File: src/rtl/hazard_pkg.sv
// hazard_pkg: shared types and constants for the hazard controller.
// Forward select encodings, FSM state enum, stall/flush bundle, MUL_LAT bounds.
package hazard_pkg;

  localparam logic [1:0] FWD_RF = 2'b00;
  localparam logic [1:0] FWD_W  = 2'b01;
  localparam logic [1:0] FWD_M  = 2'b10;

  localparam int MUL_LAT_MIN = 1;
  localparam int MUL_LAT_MAX = 16;

  typedef enum logic {
    IDLE = 1'b0,
    BUSY = 1'b1
  } hz_state_e;

  typedef struct packed {
    logic stall_f;
    logic stall_d;
    logic stall_e;
    logic stall_m;
    logic flush_d;
    logic flush_e;
    logic flush_m;
    logic flush_w;
  } hz_ctl_t;

endpackage

File: src/rtl/hazard_ctrl_fwd_sel.sv
// fwd_sel: operand bypass select for one E-stage source register.
// In: rs, rd_m/we_m, rd_w/we_w. Out: sel (FWD_M beats FWD_W, x0 never forwarded).
module fwd_sel
  import hazard_pkg::*;
#(
  parameter int REG_AW = 5
) (
  input  logic [REG_AW-1:0] rs,
  input  logic [REG_AW-1:0] rd_m,
  input  logic              we_m,
  input  logic [REG_AW-1:0] rd_w,
  input  logic              we_w,
  output logic [1:0]        sel
);

  logic rs_nz;

  assign rs_nz = (rs != '0);

  always_comb begin
    sel = FWD_RF;
    if (rs_nz && we_m && (rs == rd_m)) begin
      sel = FWD_M;
    end else if (rs_nz && we_w && (rs == rd_w)) begin
      sel = FWD_W;
    end
  end

endmodule

File: src/rtl/hazard_ctrl.sv
// hazard_ctrl: forwarding, load-use, branch flush, MUL/DIV occupancy and
// dmem wait handling for the 5-stage RV32 pipe; drives per-stage stall/flush.
module hazard_ctrl
  import hazard_pkg::*;
#(
  parameter int REG_AW  = 5,
  parameter int MUL_LAT = 4
) (
  input  logic              clk,
  input  logic              rst,
  input  logic [REG_AW-1:0] rs1D,
  input  logic [REG_AW-1:0] rs2D,
  input  logic [REG_AW-1:0] rs1E,
  input  logic [REG_AW-1:0] rs2E,
  input  logic [REG_AW-1:0] rdE,
  input  logic [REG_AW-1:0] rdM,
  input  logic [REG_AW-1:0] rdW,
  input  logic              reg_writeM,
  input  logic              reg_writeW,
  input  logic              mem_to_regE,
  input  logic              mul_startE,
  input  logic              branch_takenE,
  input  logic              dmem_reqM,
  input  logic              dmem_readyM,
  output logic [1:0]        forwardAE,
  output logic [1:0]        forwardBE,
  output logic              stallF,
  output logic              stallD,
  output logic              stallE,
  output logic              stallM,
  output logic              flushD,
  output logic              flushE,
  output logic              flushM,
  output logic              flushW
);

  localparam int CNT_W = (MUL_LAT > 1) ? $clog2(MUL_LAT) : 1;
  localparam logic [CNT_W-1:0] CNT_INIT =
    CNT_W'((MUL_LAT > 1) ? (MUL_LAT - 2) : 0);
  localparam logic [CNT_W-1:0] CNT_ONE = CNT_W'(1);
  localparam bit MUL_EN = (MUL_LAT > 1);

  hz_state_e        state_q, state_d;
  logic [CNT_W-1:0] cnt_q, cnt_d;

  logic       mem_stall;
  logic       lu_haz;
  logic       mul_stall;
  logic [1:0] fwd_a, fwd_b;
  hz_ctl_t    ctl;

  fwd_sel #(.REG_AW(REG_AW)) u_fwd_a (
    .rs   (rs1E),
    .rd_m (rdM),
    .we_m (reg_writeM),
    .rd_w (rdW),
    .we_w (reg_writeW),
    .sel  (fwd_a)
  );

  fwd_sel #(.REG_AW(REG_AW)) u_fwd_b (
    .rs   (rs2E),
    .rd_m (rdM),
    .we_m (reg_writeM),
    .rd_w (rdW),
    .we_w (reg_writeW),
    .sel  (fwd_b)
  );

  assign mem_stall = dmem_reqM & ~dmem_readyM;
  assign lu_haz = mem_to_regE & (rdE != '0) &
                  ((rs1D == rdE) | (rs2D == rdE));

  // Occupancy tracking; a dmem wait freezes the counter so each wait
  // cycle stretches the multi-cycle window by one.
  always_comb begin
    state_d   = state_q;
    cnt_d     = cnt_q;
    mul_stall = 1'b0;
    unique case (state_q)
      IDLE: begin
        if (MUL_EN && mul_startE && !mem_stall) begin
          mul_stall = 1'b1;
          state_d   = BUSY;
          cnt_d     = CNT_INIT;
        end
      end
      BUSY: begin
        mul_stall = (cnt_q != '0);
        if (!mem_stall) begin
          if (cnt_q == '0) begin
            state_d = IDLE;
          end else begin
            cnt_d = cnt_q - CNT_ONE;
          end
        end
      end
    endcase
  end

  always_ff @(posedge clk or posedge rst) begin
    if (rst) begin
      state_q <= IDLE;
      cnt_q   <= '0;
    end else begin
      state_q <= state_d;
      cnt_q   <= cnt_d;
    end
  end

  // Strict priority; a pending dmem wait holds the whole pipe and lets
  // a branch in E resolve again once M completes.
  always_comb begin
    ctl = '0;
    if (rst) begin
      ctl = '0;
    end else if (mem_stall) begin
      ctl.stall_f = 1'b1;
      ctl.stall_d = 1'b1;
      ctl.stall_e = 1'b1;
      ctl.stall_m = 1'b1;
      ctl.flush_w = 1'b1;
    end else if (mul_stall) begin
      ctl.stall_f = 1'b1;
      ctl.stall_d = 1'b1;
      ctl.stall_e = 1'b1;
      ctl.flush_m = 1'b1;
    end else if (branch_takenE) begin
      ctl.flush_d = 1'b1;
      ctl.flush_e = 1'b1;
    end else if (lu_haz) begin
      ctl.stall_f = 1'b1;
      ctl.stall_d = 1'b1;
      ctl.flush_e = 1'b1;
    end
  end

  assign forwardAE = rst ? FWD_RF : fwd_a;
  assign forwardBE = rst ? FWD_RF : fwd_b;

  assign stallF = ctl.stall_f;
  assign stallD = ctl.stall_d;
  assign stallE = ctl.stall_e;
  assign stallM = ctl.stall_m;
  assign flushD = ctl.flush_d;
  assign flushE = ctl.flush_e;
  assign flushM = ctl.flush_m;
  assign flushW = ctl.flush_w;

endmodule

File: config.mk
export PLATFORM = asap7
export DESIGN_NAME = hazard_ctrl
export DESIGN_NICKNAME = d
export VERILOG_FILES = /design/src/rtl/hazard_pkg.sv /design/src/rtl/hazard_ctrl_fwd_sel.sv /design/src/rtl/hazard_ctrl.sv
export SDC_FILE = /design/constraint.sdc
export NUM_CORES = 1
export LEC_CHECK = 0
export CORE_MARGIN = 1.2
export CORE_UTILIZATION = 55
export CORNER = TC
export DETAILED_ROUTE_END_ITERATION = 12
export DONT_BUFFER_PORTS = 1
export GPL_ROUTABILITY_DRIVEN = 0
export GPL_TIMING_DRIVEN = 0
export PLACE_DENSITY = 0.75
export SETUP_SLACK_MARGIN = 20.0
export SYNTH_ARGS = -nofsm -noshare
export SYNTH_HDL_FRONTEND = slang
export SYNTH_SLANG_ARGS = --single-unit
File: constraint.sdc
# times in ps, capacitances in fF
create_clock -name clk -period 380 [get_ports clk]
set_input_delay 76 -clock clk [delete_from_list [all_inputs] [get_ports clk]]
set_output_delay 76 -clock clk [all_outputs]
set_load 5 [all_outputs]
==> results.md <==
- STA classifies the critical path endpoint as a primary output.
- Dividing the detail-routed wire length by the instance count gives 2.000 µm.
- Between clock sinks in the finished design, the worst skew comes to 1.440 ps.
- The number of vias per cell is 6.689.
- The cell at the root of the clock tree is BUFx2.
- The combinational share of power is 61.7%.
- The post-cts gate resize count is 0.
- The clock network burns 16.2% of the power.
- The worst stage delay on the critical path is 67 ps.
- The normalized max-slew margin is 80.32%.
- After legalization and detailed placement, the total HPWL measured 227.4 µm.
- The via count of the first global-routing pass is 895.
- Measured along the x axis, the die boundary spans 6.820 µm.
- Adding up every negative setup slack in the final design gives 0 ps.
- The fraction of M2 tracks used by global routing is 11.61%.
- The final number of hold-violating endpoints was 0.
- The number of distinct library cells after synthesis is 20.
- The final critical-path share of the clock period is 90.68%.
- The antenna diode instance count is 0.
- The average instance area after synthesis is 0.1249 µm².
- Measured along the y axis, the die boundary spans 6.820 µm.
- At the later pin of the worst-skew pair, clock insertion delay measures 34 ps.
- At the worst endpoint, the arrival time is 269 ps.
- Summed over all instances, the cell type with the most area after synthesis is XNOR2x2.
- Summed over all layers, the global routing overflow is 0.
- Setup repair after global routing left no endpoint under its margin.
- Global routing consumed, on the M4 layer, 6.185% of the routing resources.
- The power per cell area is 7811 nW/µm².
- The area fraction of the dominant cell type after synthesis is 41.79%.
- IR analysis of the VDD net gives a maximum drop of 3540 µV.
- The actual transition at the worst max-transition pin is 62.97 ps.
- Summed over all nets, the switching power comes to 38.49 µW.
- Setup violations remaining at the end of the flow were counted as 0.
- The cell-internal power is 55.23 µW.
- The detailed-routing iteration count for the pre-antenna-repair pass is 2.
- For this run, the number of Yosys warnings is 1.
- The flow ran to the end, and the final reports show no timing, DRC or antenna violations.
- The number of port buffers is 0.
- In this run the most used layer during global routing was M2.
- The largest individual stage delay along the critical path comes from the cell DFFASRHQNx1.
- For this configuration, the core starts out at a cell density of 60.65%.
- The highest attainable clock frequency is 2902 MHz.
- The final layout contains routed wiring with a total length of 244 µm.
- The number of filler cells placed in the layout is 106.
- The number of cells on the worst hold path is 2.
- Post-CTS timing repair inserted 0 buffers for setup.
- The signal on the critical path passes through INVx1, AND3x1, OAI21x1, AO22x1, BUFx2.
- Compared with the post-synthesis result, the final layout area differs by 11.67%.
- The die covers 46.51 µm².
- In the final layout, the share of cells above drive strength 1 is 52.17%.
- The clock passes through at most 2 buffers.
- The type of the tightest min-delay check is primary input to register.
- In this run the core area contains 15 standard-cell rows.
- In this run switching power makes up 41.07% of total power.
- Across all layers, the routed design uses 816 vias.
- The synthesized design contains 3 register bits.
- Per report_power, the sequential group accounts for 22.1% of the total.
- The pin count of the biggest net entering global routing is 10.
- The depth of the worst register-to-register path is 4.
- The core region is 17.71 µm².
- CTS built an H-tree with a depth of 1.
- 56 I/O pins were placed.
- After clock tree synthesis, the clock-pin slew on the worst setup and hold paths is 9 ps.
- In the routed design, unresolved DRC markers number 0.
- The start-to-end type of the worst setup path is register to primary output.
- The static leakage is 7.934 nW.
- The CTS tree is done.
- After the last flow step, the layout net total stands at 137.
- The first global-routing pass estimated 374 µm of wire.
- The startpoint kind of the worst setup timing path is a register.
- TritonCTS created 3 clock buffers.
- By area the synthesized netlist is led by XNOR2x2 42%, DFFASRHQNx1 11%, AND5x1 6.5%.
- The minimum setup slack among reg-to-reg paths is 178 ps.
- The final critical delay including setup and external delays is 344.6 ps.
- The maximum fanout along the worst path is 4.
- Counting every instance in the synthesized netlist gives 86.
- The number of routed nets with antenna violations is 0.
- Counting every sink on the clock net gives 3.
- The worst hold-check slack is 52.33 ps.
- The combined area of all synthesized cells is 10.75 µm².
- At the worst endpoint, the required time is 304 ps.
- In the global route stage, M3 resource usage came out at 10.50%.
- The number of maximum-capacitance constraint violations is 0.
- Global routing used 6.477% of the available tracks.
- The number of DRC markers in iteration 0 is 4.
- The max-slew violation count is 0.
- Buffers inserted to repair hold after CTS numbered 0.
- After synthesis, flip-flops and latches occupy 10.58% of the total area.
-- routing by layer --
layer	vias to the layer above	wire length, µm
M7	-	0
M4	22	61
M2	386	73
M5	0	29
M1	311	-
M6	0	0
M3	97	79
-- path summary, 6_finish.rpt --
| check | start | endpoint |
|---|---|---|
| min | mul_startE | state_q$_DFF_PP0_ |
| min in group asynchronous | rst | cnt_q[1]$_DFFE_PP0P_ |
| max reg2reg | state_q$_DFF_PP0_ | cnt_q[0]$_DFFE_PP0P_ |
| min reg2reg | state_q$_DFF_PP0_ | cnt_q[1]$_DFFE_PP0P_ |
| max | state_q$_DFF_PP0_ | stallF |
| max in group asynchronous | rst | state_q$_DFF_PP0_ |
-- power groups by stage --
| stage | registers, mW | logic [mW] | clock network (mW) |
|---|---|---|---|
| detailed placement | 0.0208 | 0.0579 | 0 |
| floorplan | 0.0202 | 0.0542 | 0 |
| global route | 0.0213 | 0.0606 | 0.0162 |
| CTS | 0.0207 | 0.0581 | 0.0151 |
| finish | 0.0208 | 0.0578 | 0.0152 |
| global placement | 0.0207 | 0.0572 | 0 |
-- cell type report --
class                           count  area (µm²)  area share [%]
Clock buffer                        4      0.2916           2.430
Tie cell                            3      0.1312           1.094
Tap cell                           30      0.8748           7.290
Buffer                              3      0.2187           1.823
Inverter                           10      0.4374           3.645
Sequential cell                     3       1.137           9.478
Multi-Input combinational cell     69       8.908           74.24
-- cell usage in the layout, fill, tap and decap left out, types with 3 or more instances in the layout --
master,Yosys,final
OA211x2,6,6
AND5x1,6,6
DFFASRHQNx1,3,3
AND2x2,5,5
BUFx2,3,7
XNOR2x2,28,28
TIEHIx1,1,3
OR5x1,3,3
NOR2x1,5,5
INVx1,10,10
-- per-stage QoR --
stage | setup WS, ps | utilization [%] | cell area [µm²] | total power [mW] | std cells
6_report | 35.41 | 67.74 | 12.00 | 0.09372 | 122
3_3_place_gp | 47.75 | 66.09 | 11.71 | 0.07795 | 118
5_1_grt | 25.10 | 67.74 | 12.00 | 0.09810 | 122
4_1_cts | 35.47 | 67.74 | 12.00 | 0.09395 | 122
2_1_floorplan | 54.42 | - | 10.83 | 0.07442 | 88
3_5_place_dp | 46.93 | 66.09 | 11.71 | 0.07877 | 118
-- state kept, by name (all words and copies together), names as in the netlist --
| name | cells |
|---|---|
| state_q | 1 |
| cnt_q | 2 |
-- cells in the mapped netlist --
cell	number
XNOR2x2	28
INVx1	10
AND5x1	6
OA211x2	6
AND2x2	5
NOR2x1	5
BUFx2	3
DFFASRHQNx1	3
OR5x1	3
AND3x1	2
AND4x1	2
AO21x1	2
AOI21x1	2
NAND3x1	2
OA21x2	2
AO221x1	1
AO22x1	1
NAND2x1	1
OAI21x1	1
TIEHIx1	1
-- worst max-delay path, delay by kind of cell (launching register included) --
family	cells	cell delay, ps
buf+inv	2	67
flops	1	67
compound gates	2	63
simple gates	1	37
-- cells by family after synthesis --
family,share of synthesized area [%]
buf+inv,6.106
compound gates,15.88
simple gates,25.24
other cells,0.4071
xor+xnor,41.79
flops,10.58
Note: power is estimated with default switching activity, not from simulation.
